$ cat src/rtl/alu_seq.sv
// alu_seq -- registered WIDTH-bit ALU with start/done handshake.
//
// Supported operations:
//   - single-cycle: add, subtract, increment, negate, and, or, xor
//   - optional multi-cycle unsigned shift-add multiply (WIDTH cycles)
// The result and the flags are held in registers between operations.
//
// Build option:
//   ALU_MUL_EN : when defined, builds the multiplier datapath and FSM.
//                When undefined, op=111 completes in one cycle with
//                R=0, RH=0, zero=1 and all other flags 0, and busy is
//                tied to 0.
//
// Ports:
//   clk       in   rising-edge clock
//   reset     in   asynchronous active-high reset
//   start     in   operation request; op, A and B are sampled with it
//   op[2:0]   in   operation select (000 ADD ... 111 MUL)
//   A, B      in   WIDTH-bit operands
//   R         out  result (low half of the product for MUL)
//   RH        out  high half of the product for MUL, 0 otherwise
//   zero      out  result is zero (full 2*WIDTH product for MUL)
//   carry     out  carry out (no-borrow for SUB, |RH for MUL)
//   sign      out  MSB of R (MSB of RH for MUL)
//   overflow  out  two's-complement signed overflow
//   busy      out  a multiply is in progress
//   done      out  one-cycle pulse when R and the flags were updated
module alu_seq #(
    parameter int WIDTH = 8
) (
    input  logic             clk,
    input  logic             reset,
    input  logic             start,
    input  logic [2:0]       op,
    input  logic [WIDTH-1:0] A,
    input  logic [WIDTH-1:0] B,
    output logic [WIDTH-1:0] R,
    output logic [WIDTH-1:0] RH,
    output logic             zero,
    output logic             carry,
    output logic             sign,
    output logic             overflow,
    output logic             busy,
    output logic             done
);

    localparam logic [2:0] OP_ADD = 3'b000;
    localparam logic [2:0] OP_SUB = 3'b001;
    localparam logic [2:0] OP_INC = 3'b010;
    localparam logic [2:0] OP_NEG = 3'b011;
    localparam logic [2:0] OP_AND = 3'b100;
    localparam logic [2:0] OP_OR  = 3'b101;
    localparam logic [2:0] OP_XOR = 3'b110;
    localparam logic [2:0] OP_MUL = 3'b111;

    // ------------------------------------------------------------------
    // Single-cycle datapath. All four arithmetic ops are mapped onto one
    // adder x + y + cin so the carry and overflow rules are shared:
    //   SUB: y = ~B, cin = 1    INC: y = 0, cin = 1    NEG: x = ~A, y = 0, cin = 1
    // ------------------------------------------------------------------
    logic [WIDTH-1:0] add_x;
    logic [WIDTH-1:0] add_y;
    logic             add_cin;
    logic [WIDTH:0]   add_sum;
    logic [WIDTH-1:0] sc_r;
    logic             sc_c;
    logic             sc_ov;

    always_comb begin
        add_x   = A;
        add_y   = B;
        add_cin = 1'b0;
        case (op)
            OP_SUB: begin
                add_y   = ~B;
                add_cin = 1'b1;
            end
            OP_INC: begin
                add_y   = '0;
                add_cin = 1'b1;
            end
            OP_NEG: begin
                add_x   = ~A;
                add_y   = '0;
                add_cin = 1'b1;
            end
            default: ;
        endcase
        add_sum = {1'b0, add_x} + {1'b0, add_y} + {{WIDTH{1'b0}}, add_cin};
    end

    always_comb begin
        sc_r  = '0;
        sc_c  = 1'b0;
        sc_ov = 1'b0;
        case (op)
            OP_ADD, OP_SUB, OP_INC, OP_NEG: begin
                sc_r  = add_sum[WIDTH-1:0];
                sc_c  = add_sum[WIDTH];
                // Signed overflow: adder inputs share a sign, result differs.
                sc_ov = (add_x[WIDTH-1] == add_y[WIDTH-1]) &&
                        (add_sum[WIDTH-1] != add_x[WIDTH-1]);
            end
            OP_AND: sc_r = A & B;
            OP_OR:  sc_r = A | B;
            OP_XOR: sc_r = A ^ B;
            // Only reached as a single-cycle op when the multiplier is not
            // built: the result is all zeros.
            OP_MUL: sc_r = '0;
        endcase
    end

    logic sc_write;   // single-cycle op completes on this edge

`ifdef ALU_MUL_EN
    // ------------------------------------------------------------------
    // Shift-add multiplier. acc_q holds {partial high half, multiplier};
    // the multiplier bits are consumed from the LSB while product bits
    // shift in from the top, so after WIDTH steps acc_q is the product.
    // ------------------------------------------------------------------
    localparam int CW = $clog2(WIDTH + 1);

    typedef enum logic {
        S_IDLE = 1'b0,
        S_MUL  = 1'b1
    } state_t;

    state_t             state_q;
    state_t             state_d;
    logic [WIDTH-1:0]   mcand_q;
    logic [2*WIDTH-1:0] acc_q;
    logic [2*WIDTH-1:0] acc_d;
    logic [CW-1:0]      cnt_q;
    logic [WIDTH:0]     hi_sum;
    logic               mul_load;
    logic               mul_step;
    logic               mul_last;

    // State register
    always_ff @(posedge clk or posedge reset) begin
        if (reset) state_q <= S_IDLE;
        else       state_q <= state_d;
    end

    // Next-state logic. A start seen in S_MUL is dropped, not queued.
    always_comb begin
        state_d = state_q;
        case (state_q)
            S_IDLE:  if (start && op == OP_MUL)  state_d = S_MUL;
            S_MUL:   if (cnt_q == CW'(1))         state_d = S_IDLE;
            default: state_d = S_IDLE;
        endcase
    end

    // Output / control decode
    always_comb begin
        busy     = (state_q == S_MUL);
        mul_load = (state_q == S_IDLE) && start && (op == OP_MUL);
        mul_step = (state_q == S_MUL);
        mul_last = (state_q == S_MUL) && (cnt_q == CW'(1));
        sc_write = (state_q == S_IDLE) && start && (op != OP_MUL);
    end

    // One multiply step: conditional add into the high half, then shift
    // right with the adder carry entering the MSB.
    always_comb begin
        hi_sum = {1'b0, acc_q[2*WIDTH-1:WIDTH]} +
                 (acc_q[0] ? {1'b0, mcand_q} : {(WIDTH+1){1'b0}});
        acc_d  = {hi_sum, acc_q[WIDTH-1:1]};
    end

    always_ff @(posedge clk or posedge reset) begin
        if (reset) begin
            mcand_q <= '0;
            acc_q   <= '0;
            cnt_q   <= '0;
        end else if (mul_load) begin
            mcand_q <= A;
            acc_q   <= {{WIDTH{1'b0}}, B};
            cnt_q   <= CW'(WIDTH);
        end else if (mul_step) begin
            acc_q   <= acc_d;
            cnt_q   <= cnt_q - CW'(1);
        end
    end
`else
    assign busy     = 1'b0;
    assign sc_write = start;
`endif

    // ------------------------------------------------------------------
    // Result and flag registers: hold until the next completing op.
    // ------------------------------------------------------------------
    always_ff @(posedge clk or posedge reset) begin
        if (reset) begin
            R        <= '0;
            RH       <= '0;
            zero     <= 1'b0;
            carry    <= 1'b0;
            sign     <= 1'b0;
            overflow <= 1'b0;
            done     <= 1'b0;
        end else if (sc_write) begin
            R        <= sc_r;
            RH       <= '0;
            zero     <= (sc_r == '0);
            carry    <= sc_c;
            sign     <= sc_r[WIDTH-1];
            overflow <= sc_ov;
            done     <= 1'b1;
`ifdef ALU_MUL_EN
        end else if (mul_last) begin
            R        <= acc_d[WIDTH-1:0];
            RH       <= acc_d[2*WIDTH-1:WIDTH];
            zero     <= (acc_d == '0);
            carry    <= |acc_d[2*WIDTH-1:WIDTH];
            sign     <= acc_d[2*WIDTH-1];
            overflow <= 1'b0;
            done     <= 1'b1;
`endif
        end else begin
            done     <= 1'b0;
        end
    end

endmodule

$ cat config.mk
export PLATFORM = asap7
export DESIGN_NAME = alu_seq
export DESIGN_NICKNAME = d
export VERILOG_FILES = /design/src/rtl/alu_seq.sv
export SDC_FILE = /design/constraint.sdc
export NUM_CORES = 1
export LEC_CHECK = 0
export BUFFER_PORTS_ARGS = -buffer_cell BUFx4_ASAP7_75t_R
export CORE_ASPECT_RATIO = 0.5
export CORE_MARGIN = 2
export CORE_UTILIZATION = 60
export CORNER = BC
export DETAILED_ROUTE_END_ITERATION = 10
export HOLD_SLACK_MARGIN = 12.0
export PLACE_DENSITY_LB_ADDON = 0.15
export RECOVER_POWER = 100
export SLEW_MARGIN = 10
export SYNTH_ARGS = -nofsm -noshare
export SYNTH_HDL_FRONTEND = slang
export SYNTH_SLANG_ARGS = --single-unit
$ cat constraint.sdc
# times in ps, capacitances in fF
create_clock -name clk -period 750 [get_ports clk]
set_input_delay 37.5 -clock clk [delete_from_list [all_inputs] [get_ports clk]]
set_output_delay 37.5 -clock clk [all_outputs]
set_load 1 [all_outputs]
==> results of run 1 <==
[final timing paths]
check / end / slack [ps] / cells past startpoint
setup / recovery: zero$_DFFE_PP0P_ / 300 / 13
hold / removal: done$_DFF_PP0_ / 20 / 1
setup reg to reg: R[0]$_DFFE_PP0P_ / 665 / 2
hold reg to reg: R[2]$_DFFE_PP0P_ / 40 / 1
max in group asynchronous: R[5]$_DFFE_PP0P_ / 710 / 2
min in group asynchronous: R[4]$_DFFE_PP0P_ / 27 / 2
[report_power, final]
group | internal, mW | leakage, nW | switching [mW]
combinational | 0.0397 | 18.2 | 0.0346
sequential | 0.0238 | 1.38 | 0.00173
clock | 0.00540 | 0.130 | 0.00731
[cells in the mapped netlist]
cell	count	area, um2
OA21x2	20	2.04
TIEHIx1	1	0.0437
BUFx2	21	1.53
NAND3x1	1	0.160
BUFx3	2	0.175
AOI22x1	1	0.146
BUFx6f	6	0.875
XOR2x2	2	0.321
AO22x1	4	0.525
OA22x2	2	0.292
INVx1	32	1.40
OR3x1	9	0.787
AND3x1	9	0.787
AND2x2	11	0.962
DFFASRHQNx1	12	4.55
OAI21x1	5	0.583
NOR2x1	8	0.700
AO32x1	9	1.05
AOI21x1	4	0.467
NAND2x1	20	1.75
XNOR2x2	15	2.41
AO31x2	1	0.233
FAx1	2	0.408
OR5x1	2	0.233
AOI211x1	1	0.175
INVx6	1	0.117
MAJx2	2	0.262
AND5x1	1	0.117
OA31x2	1	0.219
OR3x4	1	0.131
TIELOx1	1	0.0437
AO21x1	31	2.71
AND4x1	4	0.408
OR2x2	6	0.525
XOR2x1	1	0.175
OA211x2	10	1.17
AO221x1	5	0.729
OR4x1	9	0.919
BUFx5	1	0.117
[critical path, stage by stage]
cell and delay (ps):
BUFx2 45, INVx1 88, AND3x1 47, XOR2x2 34
FAx1 22, FAx1 39, XNOR2x2 34, NOR2x1 7
AO221x1 15, AO22x1 20, OA21x2 17, AND5x1 29
AO32x1 18
[cell families after synthesis]
| family | Yosys count | share of synthesized area |
|---|---|---|
| flip-flops | 12 | 0.150 |
| XOR/XNOR | 18 | 0.0959 |
| AO/OA/AOI/OAI | 94 | 0.342 |
| AND/OR/NAND/NOR | 81 | 0.247 |
| adder cells (fa/ha/maj) | 4 | 0.0222 |
| buffers and inverters | 63 | 0.139 |
| other | 2 | 0.00289 |
[registers in the layout, indices dropped and copies added (netlist names)]
signal,cells
carry,1
R,8
zero,1
overflow,1
done,1
[routing by layer]
layer / wire length, um / GRT usage / up-vias
M1: - / - / 982
M2: 259 / 0.150 / 1321
M3: 278 / 0.106 / 185
M4: 86 / 0.0228 / 20
M5: 28 / 0.0205 / 0
M6: 0 / 0 / 0
M7: 0 / 0 / -
[layout make-up]
type                       count  share of cell area
multi-input combinational    197               0.647
sequential                    12               0.138
timing repair buffer          34               0.103
inverter                      33              0.0459
tap                           36              0.0318
tie                           21              0.0278
clock buffer                   3             0.00662
[metrics by stage]
step | utilization | power (mW) | cell area (um2) | worst slack [ps]
4_1_cts | 0.686 | 0.113 | 33.1 | 333
2_1_floorplan | - | 0.0870 | 31.1 | 396
3_3_place_gp | 0.681 | 0.0993 | 32.9 | 309
5_1_grt | 0.684 | 0.117 | 33.1 | 290
3_5_place_dp | 0.681 | 0.100 | 32.9 | 302
6_report | 0.684 | 0.113 | 33.1 | 300
==> results.json, run 1 <==
{
  "start_util": 0.626,
  "final_nets": 326,
  "post_cts_resized": 0,
  "final-setup-viol-count": 0,
  "ys_warn_count": 1,
  "place.gp.congestion": 0.558,
  "syn_area_per_cell_um2": 0.110,
  "cellPowerDensity_nw_per_um2": 3400,
  "grt_max_degree": 40,
  "rsz0062_at_grt": "no",
  "cap_viol_max_count": 0,
  "wl_um": 652,
  "wire_per_inst_um": 1.94,
  "slew-limit-headroom": 0.547,
  "hold_buffers": 0,
  "yosysSeqAreaShare": 0.150,
  "dp_cells": 333,
  "die_area_um2": 127,
  "die_w_um": 14.0,
  "critPathMaxFanout": 39,
  "drt_iter0_drc": 113,
  "worst_ep_required_time_ps": 766,
  "num_io_pins": 44,
  "p_leak_nw": 19.7,
  "post-cts-setup-buffers": 0,
  "cts_buffer_depth": 2,
  "finalCritPeriodShare": 0.601,
  "fillCellCount": 283,
  "period_needed_ps": 450,
  "final_cell_mix": "32 x INVx1, 32 x BUFx4, 31 x AO21x1",
  "irDropWorstVdd_uv": 1400,
  "coreArea_um2": 48.3,
  "crit_start": "op[2]",
  "grt_pass1_wl_mm": 1.04,
  "tightest_slew_ps": 145,
  "start_kind": "input port",
  "ff_latch_area_um2": 4.55,
  "h-tree-depth": 1,
  "min_from": "start",
  "synth.distinct_cells": 39,
  "vias_per_cell": 7.46,
  "grt_overflow": 0,
  "netlist_area_um2": 30.2,
  "ant_nets": 0,
  "track_usage": 0.0613,
  "die_y_um": 9.02,
  "cp-end-kind": "flip-flop",
  "worst_hold_slack_ps": 20.3,
  "cts_made_buffers": 3,
  "worstReg2RegStart": "R[0]$_DFFE_PP0P_",
  "multi_input_area_um2": 21.4,
  "hold_violations": 0,
  "first_pass_iters": 3,
  "drc": 0,
  "worst-setup-path-type": "in2reg",
  "cts_root_buf": "BUFx2",
  "clock_latency_ps": 29,
  "synthCells": 274,
  "grt_pass1_vias": 2139,
  "io_buffers": 34,
  "finClkSkew_ps": 0,
  "worstPathArrival_ps": 466,
  "max_freq_mhz": 2220,
  "fin_setup_tns_ps": 0,
  "synth_seq_cells": 12,
  "area_growth_pct": 9.31,
  "cts.sinks": 12,
  "clkTransAtPathRegs_ps": 15,
  "cts_tree": "built",
  "finalMaxSlewViolations": 0,
  "dpl.hpwl_um": 506,
  "antennaDiodeCount": 0,
  "status": "completed",
  "num_vias": 2508,
  "fin_cells": 336,
  "hold_class": "in2reg",
  "placementRows": 18,
  "layout-drive-gt1-share": 0.363
}
Power figures use the tool's default switching activity.
==> run 2: changes to the inputs <==
CORE_UTILIZATION = 52   (was 60)
clock period = 390 ps   (was 750 ps; I/O delays follow)
==> results.json, run 2 (same netlist as run 1, synthesis figures left out) <==
{
  "h-tree-depth": 1,
  "die_area_um2": 139,
  "status": "completed",
  "worstPathArrival_ps": 329,
  "worst_ep_required_time_ps": 413,
  "drt_iter0_drc": 113,
  "finClkSkew_ps": 0,
  "cap_viol_max_count": 0,
  "grt_max_degree": 39,
  "period_needed_ps": 306,
  "die_y_um": 9.39,
  "post-cts-setup-buffers": 0,
  "post-route-util": 0.619,
  "final_common_cell": "BUFx4",
  "fillCellCount": 339,
  "place.gp.congestion": 0.603,
  "p_leak_nw": 20.4,
  "top_register": "R",
  "antennaDiodeCount": 0,
  "cts_buffer_depth": 2,
  "cts_tree": "built",
  "cts_root_buf": "BUFx4",
  "placementRows": 19,
  "hold_class": "in2async",
  "p_total_mw": 0.239,
  "start_kind": "input port",
  "finalMaxSlewViolations": 0,
  "grt_overflow": 0,
  "ant_nets": 0,
  "area_growth_pct": 12.3,
  "finalCritPeriodShare": 0.785,
  "tightest_slew_ps": 72.8,
  "layout-drive-gt1-share": 0.380,
  "clock_latency_ps": 36,
  "vias_per_cell": 7.47,
  "drc": 0,
  "coreArea_um2": 54.9,
  "postLayoutCellArea_um2": 34.0,
  "final_cell_mix": "36 x BUFx4, 32 x INVx1, 31 x AO21x1",
  "rsz0062_at_grt": "no",
  "cts.sinks": 12,
  "dpl_cell_area_um2": 33.3,
  "slew-limit-headroom": 0.772,
  "worst-setup-path-type": "in2reg",
  "hold_violations": 0,
  "track_usage": 0.0604,
  "first_pass_iters": 3,
  "post_cts_resized": 0,
  "cellPowerDensity_nw_per_um2": 7050,
  "grt_pass1_wl_mm": 1.12,
  "start_util": 0.551,
  "io_buffers": 34,
  "wire_per_inst_um": 2.07,
  "irDropWorstVdd_uv": 3790,
  "max_freq_mhz": 3270,
  "die_w_um": 14.8,
  "fin_setup_tns_ps": 0,
  "final_nets": 333,
  "cts_made_buffers": 3,
  "critPathMaxFanout": 7,
  "num_vias": 2585,
  "clkTransAtPathRegs_ps": 13,
  "num_io_pins": 44,
  "r2r_slack_ps": 304,
  "final-setup-viol-count": 0,
  "grt_pass1_vias": 2295,
  "dpl.hpwl_um": 560,
  "cp-end-kind": "flip-flop",
  "wl_um": 715,
  "largest_reg_flops": 8
}
==> run 2: layout make-up <==
class	instances	area (um2)	area share
inverters	33	1.52	0.0446
well taps	38	1.11	0.0326
flip-flops and latches	12	4.55	0.134
repair buffers	41	4.01	0.118
multi-input cells	197	21.4	0.630
tie cells	21	0.919	0.0270
clock buffers	4	0.481	0.0142
==> run 2: routing by layer <==
| metal | up-vias | track usage | wire length, um |
|---|---|---|---|
| M5 | 0 | 0.0125 | 18 |
| M3 | 165 | 0.107 | 310 |
| M4 | 21 | 0.0170 | 86 |
| M2 | 1402 | 0.157 | 298 |
| M1 | 997 | - | - |
| M6 | 0 | 0 | 0 |
| M7 | - | 0 | 0 |
==> run 2: final timing paths <==
path | startpoint | end | cells after the start
worst max register to register | R[0]$_DFFE_PP0P_ | R[0]$_DFFE_PP0P_ | 2
max in group asynchronous | reset | overflow$_DFFE_PP0P_ | 3
min in group clk | start | R[2]$_DFFE_PP0P_ | 3
worst max-delay path | op[2] | zero$_DFFE_PP0P_ | 13
worst min register to register | R[2]$_DFFE_PP0P_ | R[2]$_DFFE_PP0P_ | 1
worst min-delay path | reset | R[1]$_DFFE_PP0P_ | 3
==> run 2: critical path, stage by stage <==
cell and delay (ps):
BUFx4 16, INVx1 20, AND3x1 37, XOR2x2 34, FAx1 22, FAx1 40, XNOR2x2 34, NOR2x1 7
AO221x1 14, AO22x1 18, OA21x2 16, AND5x1 29, AO32x1 18
==> run 2: timing repair <==
item	4_1_cts	5_1_grt
hold buffers	3	0
endpoints found under the hold margin	16	0
setup endpoints to repair	0	0
==> run 2: stage by stage <==
step | instances | hold slack [ps] | setup WS [ps]
after floorplan | 293 | 9.53 | 54.1
after global placement | 339 | 35.1 | 53.4
after detailed placement | 339 | 35.3 | 48.0
after CTS | 346 | 12.9 | 85.7
after global routing | 346 | 15.4 | 79.5
final | 346 | 14.3 | 84.0
==> run 2: power breakdown <==
part           switching (mW)  internal, mW  leakage (nW)
Combinational          0.0673        0.0776          18.6
Sequential            0.00340        0.0459          1.38
Clock                  0.0156        0.0298         0.381
==> run 3: changes to the inputs <==
CORE_UTILIZATION = 57   (was 52)
clock period = 300 ps   (was 390 ps; I/O delays follow)
==> results.json, run 3 (same netlist as run 1, synthesis figures left out) <==
{
  "status": "completed",
  "critical_path.top_delay_family": "compound AO/OA/AOI/OAI gates",
  "switching_share": 0.367,
  "cts_tree": "built",
  "tightest_slew_ps": 72.2,
  "worstReg2RegStart": "R[0]$_DFFE_PP0P_",
  "drc": 0,
  "critPathMaxFanout": 5,
  "grt_pass1_vias": 2407,
  "p_total_mw": 0.309,
  "worst_ep_required_time_ps": 316,
  "fillCellCount": 288,
  "seq_power_share": 0.206,
  "num_vias": 2670,
  "wire_per_inst_um": 1.97,
  "cts_root_buf": "BUFx2",
  "hold_buffers": 3,
  "die_y_um": 9.15,
  "power_switching_mw": 0.113,
  "power_frac_comb": 0.639,
  "place.gp.congestion": 0.587,
  "cts_made_buffers": 3,
  "clkTransAtPathRegs_ps": 16,
  "slew-limit-headroom": 0.774,
  "cap_viol_max_count": 0,
  "postLayoutCellArea_um2": 35.6,
  "coreArea_um2": 49.6,
  "rsz0062_at_grt": "no",
  "grt_max_degree": 39,
  "dpl.hpwl_um": 576,
  "post-cts-setup-buffers": 0,
  "period_needed_ps": 283,
  "placementRows": 18,
  "max_freq_mhz": 3530,
  "start_kind": "input port",
  "fin_cells": 359,
  "cellPowerDensity_nw_per_um2": 8680,
  "final_cell_mix": "34 x BUFx4, 32 x INVx1, 31 x AO21x1",
  "cts_buffer_depth": 2,
  "final_nets": 348,
  "dpl_cell_area_um2": 35.1,
  "antennaDiodeCount": 0,
  "finalMaxSlewViolations": 0,
  "worstPathArrival_ps": 299,
  "final_common_cell": "BUFx4",
  "layout-drive-gt1-share": 0.418,
  "worst-setup-path-type": "in2reg",
  "h-tree-depth": 1,
  "finClkSkew_ps": 0,
  "p_leak_nw": 21.9,
  "dp_cells": 352,
  "ff2ff_path_depth": 2,
  "largest_reg_flops": 8,
  "critPathSlowestCell": "FAx1",
  "die_area_um2": 131,
  "top_register": "R",
  "post_cts_resized": 0,
  "cts.sinks": 12,
  "critPathCapture": "zero$_DFFE_PP0P_",
  "die_w_um": 14.3,
  "slowest_delay_ps": 39,
  "vias_per_cell": 7.44,
  "hold_violations": 0,
  "r2r_end": "R[0]$_DFFE_PP0P_",
  "path_buf_inv": 3,
  "clkPwrFrac": 0.155,
  "crit_start": "op[2]",
  "grt_pass1_wl_mm": 1.15,
  "wl_um": 706,
  "worstPathCellList": "BUFx4 > INVx1 > BUFx4 > NAND2x2 > OAI21x1 > AO22x1 > FAx1 > FAx1 > XNOR2x2 > NOR2x1 > AO221x1 > AO22x2 > OA21x2 > AND5x1 > AO32x1",
  "ant_nets": 0,
  "area_growth_pct": 17.6,
  "clock_latency_ps": 30,
  "finalCritPeriodShare": 0.944,
  "internal_power_mw": 0.195,
  "hold_class": "in2reg",
  "final-setup-viol-count": 0,
  "irDropWorstVdd_uv": 4010,
  "r2r_slack_ps": 214,
  "cp-end-kind": "flip-flop",
  "io_buffers": 34,
  "start_util": 0.610,
  "worst_hold_slack_ps": 14.5,
  "track_usage": 0.0639,
  "num_io_pins": 44,
  "grt_overflow": 0,
  "worst-path-stages": 15,
  "drt_iter0_drc": 96,
  "first_pass_iters": 4
}
## run 3: cell types whose count changed in the layout (fill, tap and decap cells not counted)
cell,delta
BUFx3,+9
BUFx2,+4
BUFx6f,+4
BUFx4,-2
AND3x1,-1
AND3x4,+1
AO22x1,-1
AO22x2,+1
NAND2x1,-1
NAND2x2,+1
## run 3: worst min-delay path by stage
stage	from	endpoint	cells past startpoint
after CTS	start	R[2]$_DFFE_PP0P_	3
after global routing	start	R[2]$_DFFE_PP0P_	3
after global placement	start	done$_DFF_PP0_	1
after floorplan	start	done$_DFF_PP0_	0
after detailed placement	start	done$_DFF_PP0_	1
final	start	R[2]$_DFFE_PP0P_	3
## run 3: final cells by class
class / instances / area, um2 / share of cell area
Tie cell: 21 / 0.919 / 0.0258
Multi-Input combinational cell: 197 / 21.6 / 0.607
Clock buffer: 4 / 0.394 / 0.0111
Inverter: 33 / 1.52 / 0.0426
Timing Repair Buffer: 56 / 5.55 / 0.156
Sequential cell: 12 / 4.55 / 0.128
Tap cell: 36 / 1.05 / 0.0295
## run 3: stage by stage
| step | util | setup slack, ps | setup TNS, ps |
|---|---|---|---|
| finish | 0.717 | 16.9 | 0 |
| global route | 0.717 | 9.73 | 0 |
| CTS | 0.719 | 23.8 | 0 |
| detailed placement | 0.707 | -8.08 | -11.2 |
| global placement | 0.707 | -3.12 | -3.12 |
| floorplan | - | 2.86 | 0 |
## run 3: worst reg2reg max path, stage by stage, from the launching register on
cell         delay, ps
DFFASRHQNx1         46
NAND2x1             11
OA21x2              17
## run 3: metal layers
metal	track usage	vias up	wire length, um
M7	0	-	0
M3	0.115	202	304
M4	0.0207	25	92
M2	0.157	1417	285
M6	0	0	0
M5	0.0172	0	25
M1	-	1026	-
## run 3: power by group through the flow
stage / logic, mW / clock network (mW) / registers, mW
final: 0.197 / 0.0479 / 0.0635
after global routing: 0.206 / 0.0507 / 0.0639
after CTS: 0.198 / 0.0487 / 0.0636
after detailed placement: 0.197 / 0 / 0.0649
after global placement: 0.195 / 0 / 0.0648
after floorplan: 0.159 / 0 / 0.0644
